--- config.mk ---
export PLATFORM = asap7
export DESIGN_NAME = mod_99_preempt_sched
export DESIGN_NICKNAME = d
export VERILOG_FILES = /design/src/rtl/mod_99_preempt_sched_pkg.sv /design/src/rtl/mod_99_preempt_sched_frag_counter.sv /design/src/rtl/mod_99_preempt_sched.sv
export SDC_FILE = /design/constraint.sdc
export NUM_CORES = 1
export LEC_CHECK = 0
export BUFFER_PORTS_ARGS = -buffer_cell BUFx2_ASAP7_75t_R
export CAP_MARGIN = 15
export CELL_PAD_IN_SITES_DETAIL_PLACEMENT = 1
export CELL_PAD_IN_SITES_GLOBAL_PLACEMENT = 1
export CORE_ASPECT_RATIO = 0.7
export CORE_MARGIN = 0.5
export CORE_UTILIZATION = 30
export CORNER = TC
export CTS_CLUSTER_SIZE = 40
export DETAILED_ROUTE_END_ITERATION = 7
export HOLD_SLACK_MARGIN = 5.0
export PLACE_DENSITY_LB_ADDON = 0.12
export SLEW_MARGIN = 20
export SYNTH_ARGS = -nofsm -noshare
export SYNTH_HDL_FRONTEND = slang
export SYNTH_SLANG_ARGS = --single-unit
--- constraint.sdc ---
# times in ps, capacitances in fF
create_clock -name clk -period 560 [get_ports clk]
set_input_delay 168 -clock clk [delete_from_list [all_inputs] [get_ports clk]]
set_output_delay 168 -clock clk [all_outputs]
set_load 2 [all_outputs]
--- src/rtl/mod_99_preempt_sched_pkg.sv ---
// Shared encodings for the MAC Merge transmit scheduler: 99.5 transmit FSM
// state codes, scheduler state codes and frame-length constants.
package mod_99_preempt_sched_pkg;

  localparam int MIN_FRAME_OCT = 64;
  localparam int CRC_LEN_OCT   = 4;
  localparam int CNT_W_DEF     = 11;

  typedef enum logic [3:0] {
    TX_SEND_SMD_S  = 4'h7,
    TX_PREEMPTABLE = 4'h9,
    TX_MCRC        = 4'hA,
    TX_SEND_SMD_C  = 4'hD
  } tx_state_e;

  typedef enum logic [2:0] {
    S_IDLE    = 3'd0,
    S_EXPRESS = 3'd1,
    S_PTX     = 3'd2,
    S_PREEMPT = 3'd3,
    S_SUSPEND = 3'd4
  } sched_state_e;

endpackage

--- src/rtl/mod_99_preempt_sched_frag_counter.sv ---
// Tracks octets sent in the current preemptable fragment and decides whether
// the minimum-fragment rules currently allow a preemption.
module mod_99_frag_counter
  import mod_99_preempt_sched_pkg::*;
#(
  parameter int MIN_FRAME = MIN_FRAME_OCT,
  parameter int CRC_LEN   = CRC_LEN_OCT,
  parameter int CNT_W     = CNT_W_DEF
) (
  input  logic             clk,
  input  logic             reset_begin,
  input  logic             p_active,
  input  logic [1:0]       add_frag_size,
  input  logic [CNT_W-1:0] p_remain,
  input  logic             tx_octet,
  input  logic [3:0]       tx_state,
  output logic [CNT_W-1:0] frag_cnt,
  output logic [CNT_W-1:0] min_frag,
  output logic             can_preempt
);

  function automatic logic [CNT_W-1:0] calc_min_frag(input logic [1:0] afs);
    int len;
    len = MIN_FRAME * (int'(afs) + 1) - CRC_LEN;
    return CNT_W'(len);
  endfunction

  logic smd_seen;
  logic count_en;

  assign smd_seen = (tx_state == TX_SEND_SMD_S) || (tx_state == TX_SEND_SMD_C);
  assign count_en = tx_octet && (tx_state == TX_PREEMPTABLE);

  always_ff @(posedge clk) begin
    if (reset_begin) begin
      frag_cnt <= '0;
    end else if (smd_seen) begin
      frag_cnt <= '0;
    end else if (count_en && (frag_cnt != {CNT_W{1'b1}})) begin
      frag_cnt <= frag_cnt + 1'b1;
    end
  end

  assign min_frag = calc_min_frag(add_frag_size);
  // The remainder must itself form a legal final fragment once preempted.
  assign can_preempt = p_active && (frag_cnt >= min_frag) &&
                       (p_remain >= CNT_W'(MIN_FRAME));

endmodule

--- src/rtl/mod_99_preempt_sched.sv ---
// MAC Merge transmit scheduler: arbitrates express vs preemptable requests and
// drives eTx/pTX/hold/preempt for the 99.5 transmit processing state machine.
module mod_99_preempt_sched
  import mod_99_preempt_sched_pkg::*;
#(
  parameter int MIN_FRAME = MIN_FRAME_OCT,
  parameter int CRC_LEN   = CRC_LEN_OCT,
  parameter int CNT_W     = CNT_W_DEF
) (
  input  logic             clk,
  input  logic             reset_begin,
  input  logic             p_active,
  input  logic [1:0]       add_frag_size,
  input  logic             hold_req,
  input  logic             e_req,
  input  logic             e_done,
  input  logic             p_req,
  input  logic             p_cplt,
  input  logic [CNT_W-1:0] p_remain,
  input  logic             tx_octet,
  input  logic [3:0]       tx_state,
  output logic             eTx,
  output logic             pTX,
  output logic             hold,
  output logic             preempt,
  output logic [CNT_W-1:0] frag_cnt,
  output logic [2:0]       sched_state
);

  sched_state_e state, state_nxt;
  logic         p_susp, p_susp_nxt;
  logic         hold_now;
  logic         can_preempt;
  logic [CNT_W-1:0] min_frag;

  mod_99_frag_counter #(
    .MIN_FRAME (MIN_FRAME),
    .CRC_LEN   (CRC_LEN),
    .CNT_W     (CNT_W)
  ) u_frag (
    .clk           (clk),
    .reset_begin   (reset_begin),
    .p_active      (p_active),
    .add_frag_size (add_frag_size),
    .p_remain      (p_remain),
    .tx_octet      (tx_octet),
    .tx_state      (tx_state),
    .frag_cnt      (frag_cnt),
    .min_frag      (min_frag),
    .can_preempt   (can_preempt)
  );

  assign hold_now = hold_req && p_active;

  always_comb begin
    state_nxt  = state;
    p_susp_nxt = p_susp;
    unique case (state)
      S_IDLE: begin
        if (e_req) begin
          state_nxt = S_EXPRESS;
        end else if (p_req && !hold_now) begin
          state_nxt = S_PTX;
        end
      end
      S_EXPRESS: begin
        if (e_done) begin
          state_nxt = p_susp ? S_SUSPEND : S_IDLE;
        end
      end
      S_PTX: begin
        if (p_cplt) begin
          state_nxt  = S_IDLE;
          p_susp_nxt = 1'b0;
        end else if (e_req && can_preempt) begin
          state_nxt = S_PREEMPT;
        end
      end
      S_PREEMPT: begin
        // A natural frame end beats the mCRC handoff in the same cycle.
        if (p_cplt) begin
          state_nxt  = S_IDLE;
          p_susp_nxt = 1'b0;
        end else if (tx_state == TX_MCRC) begin
          state_nxt  = S_EXPRESS;
          p_susp_nxt = 1'b1;
        end
      end
      S_SUSPEND: begin
        if (p_cplt) begin
          state_nxt  = S_IDLE;
          p_susp_nxt = 1'b0;
        end else if (e_req) begin
          state_nxt = S_EXPRESS;
        end else if (!hold_now) begin
          state_nxt  = S_PTX;
          p_susp_nxt = 1'b0;
        end
      end
      default: begin
        state_nxt  = S_IDLE;
        p_susp_nxt = 1'b0;
      end
    endcase
  end

  // Outputs are decoded from the next state so they change on the same edge
  // as the state itself, keeping eTx and preempt mutually exclusive.
  always_ff @(posedge clk) begin
    if (reset_begin) begin
      state   <= S_IDLE;
      p_susp  <= 1'b0;
      eTx     <= 1'b0;
      pTX     <= 1'b0;
      hold    <= 1'b0;
      preempt <= 1'b0;
    end else begin
      state   <= state_nxt;
      p_susp  <= p_susp_nxt;
      eTx     <= (state_nxt == S_EXPRESS);
      pTX     <= (state_nxt == S_PTX) || (state_nxt == S_PREEMPT) ||
                 (state_nxt == S_SUSPEND) ||
                 ((state_nxt == S_EXPRESS) && p_susp_nxt);
      hold    <= hold_now;
      preempt <= (state_nxt == S_PREEMPT);
    end
  end

  assign sched_state = state;

endmodule
==> run metrics, run 1 <==
GPL Wtd Cong=0.509; fin crit share=64.0%; I/O Pins=44; Die Y-Extent=7.36 um; actual slew at the worst max-slew pin=78.4 ps; largest net degree at the start of global routing=12; Sw Ratio=25.5%; largest family of logic cells by synthesized area=simple AND/OR/NAND/NOR gates; first-pass GRT wire length=572 um; Synth Area per Inst=0.123 um2; net switching power=0.0000203 W; placement-stage cell area=20.9 um2; GRT Residual Overflow=0; unrepaired setup endpoints after global routing=false; P per Cell Area=3730 mW/mm2; fraction of registers with async set or reset after synthesis=0%; DRT antenna net count=0; TritonCTS clock tree=built; Startpoint Class=flip-flop; Clock Power Share=33.2%; vias in the first global route=1,307; Max Freq=2.79 GHz; gr usage total=6.30%; worst endpoint data arrival time=190 ps; adder-cell share of the synthesized area=0%; Primary FF master, synth=DFFHQNx1; htree depth=1; MaxCap Viol Count=0; Routed WL per cell=1.59 um; Synth area leaders=DFFHQNx1 (32%), XNOR2x1 (7.1%), INVx1 (6.8%); Max Slew Vio Count=0; Row Count=23; Seq/Total Area, Yosys=32.0%; clock-pin slew on the worst setup and hold paths=36 ps; XOR/XNOR share of the synthesized area=8.00%; worst-case clock buffer depth=2; synthesis-to-layout area growth=23.2%; dpl hpwl=293 um; Distinct cells, synth=34; Post-Syn Nets=167; Hold-fix buffers, CTS=0; port buffer count=37; post-CTS setup buffers=0; Starting Density=30.9%; synthesized area=17.3 um2; Antenna diodes=0; Tmin final=358 ps; final hold violation count=0; via count=1,347; Num CTS Buffers=3; logic gate share of total power=14.3%; top routing layer in use=M5; simple-gate share of the synthesized area=33.2%; DRC viols=0; Final nets=204; clock root buffer=BUFx2; Fin Setup TNS=0 ps; Synth Instances=141; crit path kind=reg -> out; DIE WIDTH=10.1 um; drt pass-1 iters=2; Via density=6.04; Hold Path Class=reg -> reg; top cell type's share of synthesized area=32.0%; Crit. End Element=primary output; run status=finished, final reports clean; WL M2=164 um; worst-skew pair later-pin latency=47 ps; die area=74.1 um2; Synth Warn #=1; crit-path max FO=8; Compound-Gate Fraction of Synth Area=15.7%; fill count=375; drt initial violations=49; fraction of layout cells with a size suffix above 1=42.9%; clk sink count=19; Final Setup Violations=0; Worst Skew=4.18 ps; Post-Route WL=354 um; post-cts sizing count=0; flops & latches, synth=19; sequential power share=52.6%; Core Area=56.0 um2; leakage=19.1 nW; M4 Routed Length=23 um; critical path required time=392 ps; area leader, netlist=DFFHQNx1; final instance area=21.3 um2; WL M3=147 um; Power Internal=0.0000592 W; VDD IR max=1.02 mV; relative slew slack=75.5%
## per-layer routing
metal	up-vias	GRT usage [%]
M7	-	0
M4	26	2.52
M3	64	10.3
M1	544	-
M2	713	15.9
M5	0	2.21
M6	0	0
## flip-flops by register name, summed over array words and instances, names as in the netlist
name and count:
eTx 1, hold 1, pTX 1, p_susp 1
preempt 1, sched_state 3, u_frag.frag_cnt 11
## final cells by class
| class | instances | area [um2] | area share (%) |
|---|---|---|---|
| flip-flops and latches | 19 | 5.54 | 26.0 |
| well taps | 46 | 1.34 | 6.29 |
| multi-input cells | 85 | 9.84 | 46.2 |
| inverters | 32 | 1.47 | 6.91 |
| repair buffers | 37 | 2.70 | 12.7 |
| clock buffers | 4 | 0.423 | 1.98 |
## power by group through the flow
stage               clock network [W]  registers, W   logic [W]
floorplan                           0     0.0000429  0.00000746
global placement                    0     0.0000436   0.0000113
detailed placement                  0     0.0000436   0.0000115
CTS                         0.0000270     0.0000418   0.0000115
global route                0.0000282     0.0000418   0.0000120
finish                      0.0000264     0.0000418   0.0000114
## path summary, 6_finish.rpt
| path | startpoint | end | slack (ps) | depth (start not counted) |
|---|---|---|---|---|
| setup / recovery | sched_state[0] | sched_state[0] | 202 | 2 |
| hold reg to reg | u_frag.frag_cnt[10] | u_frag.frag_cnt[10] | 60 | 1 |
| setup reg to reg | u_frag.frag_cnt[2] | u_frag.frag_cnt[1] | 274 | 5 |
| hold / removal | u_frag.frag_cnt[10] | u_frag.frag_cnt[10] | 60 | 1 |
## stage by stage
stage,hold slack (ps),total power (W),std cells,worst slack (ps),utilization (%)
after detailed placement,60.2,0.0000551,219,176,37.3
after floorplan,57.2,0.0000503,141,211,-
after CTS,59.2,0.0000803,223,200,38.1
final,59.9,0.0000795,223,202,38.1
after global placement,59.9,0.0000549,219,179,37.3
after global routing,64.1,0.0000820,223,193,38.1
## cells in the final DEF, fill, tap and decap left out
| cell | instances |
|---|---|
| BUFx10 | 1 |
| INVx2 | 5 |
| OA211x2 | 5 |
| NOR3x1 | 1 |
| XNOR2x1 | 7 |
| AO221x1 | 1 |
| AO21x1 | 4 |
| AOI21x1 | 2 |
| AND3x1 | 6 |
| XOR2x2 | 1 |
| AND2x4 | 1 |
| OR3x1 | 3 |
| NAND2x1 | 5 |
| OA31x2 | 2 |
| OR5x1 | 5 |
| AOI211x1 | 2 |
| AO22x1 | 1 |
| AND5x2 | 1 |
| AND2x2 | 9 |
| OA22x2 | 1 |
| AND3x2 | 3 |
| AND4x1 | 5 |
| DFFHQNx1 | 19 |
| OR4x1 | 2 |
| AND5x1 | 3 |
| INVx1 | 27 |
| OR2x2 | 2 |
| BUFx2 | 40 |
| OAI21x1 | 2 |
| OA21x2 | 1 |
| NOR2x1 | 6 |
| AND4x2 | 3 |
| OR5x2 | 1 |
## Yosys cell counts, drive strengths merged (2+ instances only)
library cell   n
INV           32
DFFHQN        19
AND2          10
AND3           9
AND4           8
XNOR2          7
NOR2           6
OR5            6
BUF            5
NAND2          5
OA211          5
AND5           4
AO21           4
OR3            3
AOI211         2
AOI21          2
OA31           2
OAI21          2
OR2            2
OR4            2
## worst max-delay path, stage by stage, from the launching register on
cell	delay [ps]
DFFHQNx1	86
INVx2	26
BUFx2	29
## logic make-up after synthesis
group / after synthesis
simple gates: 56
buf+inv: 37
compound gates: 21
flops: 19
xor+xnor: 8
No activity file was read; power rests on OpenSTA's default activity.
==> run 2: changes to the inputs <==
==> constraint.sdc (replaced) <==
# times in ps, capacitances in fF
create_clock -name clk -period 360 [get_ports clk]
set_input_delay 108 -clock clk [delete_from_list [all_inputs] [get_ports clk]]
set_output_delay 108 -clock clk [all_outputs]
set_load 2 [all_outputs]
==> run 2 against run 1 <==
Effect of this change: global-route usage is 0.24 points lower; first-iteration DRC count is 24% lower; critical endpoint unchanged; critical path depth stayed put; utilization stayed put; worst setup slack worse by 140 ps.
==> run metrics, run 2 (synthesis results as in run 1) <==
Fin Setup TNS=0 ps (unchanged); vias in the first global route=1,301 (-0.46%); Die Y-Extent=7.36 um (unchanged); slowest CP cell=DFFHQNx1; synthesis-to-layout area growth=23.2% (unchanged); drt pass-1 iters=2 (unchanged); run status=finished, final reports clean; crit-path max FO=8 (unchanged); logic gate share of total power=14.2% (about the same); first-pass GRT wire length=555 um (-3.0%); multi-input logic area=9.84 um2 (unchanged); worst path bufs/invs=2 (unchanged); clk sink count=19 (unchanged); Startpoint Class=flip-flop; largest net degree at the start of global routing=12 (unchanged); Largest register FFs=11 (unchanged); Hold Path Class=reg -> reg; port buffer count=37 (unchanged); Hold-fix buffers, CTS=0 (unchanged); worst-case clock buffer depth=2 (unchanged); Final Setup Violations=0 (unchanged); post-CTS setup buffers=0 (unchanged); htree depth=1 (unchanged); sequential power share=52.7% (about the same); Critical Path, Cell by Cell=INVx2, BUFx2; clock root buffer=BUFx2; Crit. End Element=primary output; DIE WIDTH=10.1 um (unchanged); post-route setup slack=63.1 ps (-139 ps); DRC viols=0 (unchanged); TritonCTS clock tree=built; Power Internal=0.0000921 W (+56%); final hold violation count=0 (unchanged); GRT Residual Overflow=0 (unchanged); clock-pin slew on the worst setup and hold paths=36 ps (about the same); Tmin final=297 ps; Max Freq=3.37 GHz; FF/Latch Area=5.54 um2 (unchanged); MaxCap Viol Count=0 (unchanged); fraction of layout cells with a size suffix above 1=42.9% (unchanged); Final nets=204 (unchanged); commonest cells after routing, fill and taps aside=BUFx2 (40), INVx1 (27), DFFHQNx1 (19), AND2x2 (9), XNOR2x1 (7); P per Cell Area=5790 mW/mm2 (+55%); critical path required time=252 ps (-140 ps); DRT antenna net count=0 (unchanged); Antenna diodes=0 (unchanged); net switching power=0.0000313 W (+54%); GPL Wtd Cong=0.516 (+1.5%); Clock Power Share=33.1% (about the same); crit-path leading delay family=flip-flops; Via density=5.87 (-2.8%); Sw Ratio=25.4% (-0.16 points); Routed WL per cell=1.54 um (-3.1%); drt initial violations=37 (-24%); Worst Skew=4.92 ps (+0.737 ps); I/O Pins=44 (unchanged); relative slew slack=77.0% (+1.5 points); die area=74.1 um2 (unchanged); Row Count=23 (unchanged); Max Slew Vio Count=0 (unchanged); fill count=370 (-1.3%); crit path kind=reg -> out; VDD IR max=1.88 mV (+85%); dpl hpwl=286 um (-2.5%); leakage=19.1 nW (unchanged); worst endpoint data arrival time=189 ps (about the same); fin crit share=82.5%; Max stage delay on crit path=86 ps (about the same); Starting Density=30.9% (unchanged); post-cts sizing count=0 (unchanged); largest register by flop count=u_frag.frag_cnt; Num CTS Buffers=3 (unchanged); worst-skew pair later-pin latency=48 ps (about the same); unrepaired setup endpoints after global routing=false; gr usage total=6.06% (-0.24 points); actual slew at the worst max-slew pin=73.6 ps (-4.80 ps); Post-Route WL=343 um (-3.1%); commonest non-fill, non-tap cell in the layout=BUFx2; Core Area=56.0 um2 (unchanged); final design utilization=38.1% (unchanged); worst slack, placed=36.1 ps (-140 ps); via count=1,309 (-2.8%)
-- run 2: cell counts in the layout (fill, tap and decap cells not counted) --
No cell type changed its count.
-- run 2: worst paths after layout --
path         slack [ps]  cells after the start                 from             endpoint
max                  63                      2       sched_state[0]       sched_state[0]
min                  59                      1  u_frag.frag_cnt[10]  u_frag.frag_cnt[10]
max reg2reg          77                      5   u_frag.frag_cnt[2]   u_frag.frag_cnt[1]
min reg2reg          59                      1  u_frag.frag_cnt[10]  u_frag.frag_cnt[10]
-- run 2: layout make-up --
type | count | area share (%)
Clock buffer | 4 | 1.98
Timing Repair Buffer | 37 | 12.7
Inverter | 32 | 6.91
Sequential cell | 19 | 26.0
Multi-Input combinational cell | 85 | 46.2
Tap cell | 46 | 6.29
-- run 2: metrics by stage --
step | std cells | power, W | hold WS, ps | area [um2]
2_1_floorplan | 141 | 0.0000783 | 57.2 | 17.3
3_3_place_gp | 219 | 0.0000854 | 59.8 | 20.9
4_1_cts | 223 | 0.000125 | 59.6 | 21.3
6_report | 223 | 0.000123 | 59.5 | 21.3
3_5_place_dp | 219 | 0.0000856 | 60.5 | 20.9
5_1_grt | 223 | 0.000128 | 64.3 | 21.3
-- run 2: power groups by stage --
stage | Clock (W) | Sequential [W] | Combinational (W)
after global routing | 0.0000439 | 0.0000650 | 0.0000186
after global placement | 0 | 0.0000678 | 0.0000176
after floorplan | 0 | 0.0000667 | 0.0000116
final | 0.0000409 | 0.0000650 | 0.0000176
after CTS | 0.0000418 | 0.0000650 | 0.0000179
after detailed placement | 0 | 0.0000678 | 0.0000178
-- run 2: per-layer routing --
| metal | GRT usage, % | routed length (um) | up-vias |
|---|---|---|---|
| M5 | 1.90 | 17 | 0 |
| M6 | 0 | 0 | 0 |
| M1 | - | - | 544 |
| M2 | 14.6 | 160 | 687 |
| M4 | 2.52 | 22 | 23 |
| M7 | 0 | 0 | - |
| M3 | 10.6 | 143 | 55 |
==> run 3: changes to the inputs <==
==> constraint.sdc (replaced) <==
# times in ps, capacitances in fF
create_clock -name clk -period 295 [get_ports clk]
set_input_delay 88.5 -clock clk [delete_from_list [all_inputs] [get_ports clk]]
set_output_delay 88.5 -clock clk [all_outputs]
set_load 2 [all_outputs]
==> run 3 against run 2 <==
Effect of this change: clock skew decreased by 1.4 ps; sequential share of layout area is 1.1 points lower; first-iteration DRC count fell by 22%; global-route usage up 0.56 points; cell area grew 4.4%; power grew 24%; sequential power up 22%; utilization up 1.7 points; critical endpoint unchanged.
==> run metrics, run 3 (synthesis results as in run 1) <==
run status=finished, final reports clean; I/O Pins=44 (unchanged); Via density=5.79 (-1.4%); via count=1,348 (+3.0%); Hold-fix buffers, CTS=0 (unchanged); clk sink count=19 (unchanged); Starting Density=30.9% (unchanged); Max Slew Vio Count=0 (unchanged); crit-path max FO=8 (unchanged); final hold violation count=0 (unchanged); synthesis-to-layout area growth=28.6%; largest register by flop count=u_frag.frag_cnt; DRC viols=0 (unchanged); clock-pin slew on the worst setup and hold paths=35 ps (about the same); clock root buffer=BUFx2; Fin Hold WS=51.6 ps (-7.87 ps); largest net degree at the start of global routing=12 (unchanged); Num CTS Buffers=3 (unchanged); fraction of layout cells with a size suffix above 1=46.0% (+3.1 points); worst-case clock buffer depth=2 (unchanged); dpl hpwl=305 um (+6.7%); Die Y-Extent=7.36 um (unchanged); post-CTS setup buffers=0 (unchanged); M4 Routed Length=24 um (+9.1%); Post-Route WL=363 um (+5.8%); Startpoint Class=flip-flop; TritonCTS clock tree=built; fin crit share=94.7%; Hold Path Class=in -> reg; relative slew slack=77.6% (+0.58 points); WL M3=146 um (+2.1%); MaxCap Viol Count=0 (unchanged); unrepaired setup endpoints after global routing=false; Largest register FFs=11 (unchanged); Worst Skew=3.48 ps (-1.44 ps); WL M2=173 um (+8.1%); leakage=20.9 nW (+9.2%); worst-skew pair later-pin latency=47 ps (about the same); Crit. End Element=primary output; Core Area=56.0 um2 (unchanged); VDD IR max=2.08 mV (+11%); DRT antenna net count=0 (unchanged); Tmin final=279 ps; drt initial violations=29 (-22%); final instance area=22.2 um2 (+4.4%); Row Count=23 (unchanged); worst endpoint data arrival time=191 ps (+2 ps); P per Cell Area=6860 mW/mm2 (+18%); crit path kind=reg -> out; first-pass GRT wire length=599 um (+7.9%); Routed WL per cell=1.56 um (+1.3%); critical path required time=207 ps (-46 ps); Final nets=214 (+4.9%); drt pass-1 iters=3 (+1); Max Freq=3.58 GHz; placement-stage cell area=21.8 um2 (+4.5%); Final Setup Violations=0 (unchanged); htree depth=1 (unchanged); post-route setup slack=15.6 ps (-47.5 ps); worst slack, placed=-6.66 ps (-42.7 ps); commonest non-fill, non-tap cell in the layout=BUFx2; Antenna diodes=0 (unchanged); commonest cells after routing, fill and taps aside=BUFx2 (40), INVx1 (27), DFFHQNx1 (19), AND2x2 (9), BUFx3 (9); vias in the first global route=1,353 (+4.0%); DIE WIDTH=10.1 um (unchanged); gr usage total=6.62% (+0.56 points); port buffer count=37 (unchanged); Register-to-Register Path Depth=5 (unchanged); post-cts sizing count=0 (unchanged); GRT Residual Overflow=0 (unchanged); GPL Wtd Cong=0.538 (+4.3%); die area=74.1 um2 (unchanged); Hold Crit Depth=2 (+1); actual slew at the worst max-slew pin=71.7 ps (-1.86 ps)
-- run 3: worst max-delay path: stages (launching register included) --
cell and delay [ps]:
DFFHQNx1 86, INVx2 27, BUFx2 30
-- run 3: cell type report --
| cell class | count | area (um2) |
|---|---|---|
| Tap cell | 46 | 1.34 |
| Sequential cell | 19 | 5.54 |
| Timing Repair Buffer | 47 | 3.63 |
| Inverter | 32 | 1.47 |
| Multi-Input combinational cell | 85 | 9.84 |
| Fill cell | 383 | 33.8 |
| Clock buffer | 4 | 0.423 |
-- run 3: power breakdown --
| group | internal (W) | switching (W) | leakage (nW) |
|---|---|---|---|
| logic | 0.0000114 | 0.0000118 | 16.2 |
| registers | 0.0000775 | 0.00000178 | 4.19 |
| clock network | 0.0000247 | 0.0000254 | 0.512 |
| total | 0.000114 | 0.0000390 | 20.9 |
-- run 3: worst paths after layout --
check / start / slack, ps / to
max reg2reg: u_frag.frag_cnt[5] / 20 / u_frag.frag_cnt[1]
max: sched_state[0] / 16 / sched_state[0]
min: reset_begin / 52 / hold
min reg2reg: u_frag.frag_cnt[10] / 59 / u_frag.frag_cnt[10]
-- run 3: layer usage --
metal | share of wire, % | GRT usage [%]
M2 | 48 | 16.5
M3 | 40 | 11.1
M4 | 6.6 | 2.57
M5 | 5.0 | 2.27
M6 | 0 | 0
M7 | 0 | 0
-- run 3: stage by stage --
stage	cells	util, %	total power, W	TNS [ps]
floorplan	141	-	0.0000956	0
global placement	229	39.0	0.000106	-2.06
detailed placement	229	39.0	0.000106	-9.30
CTS	233	39.7	0.000154	0
global route	233	39.7	0.000157	0
finish	233	39.7	0.000153	0
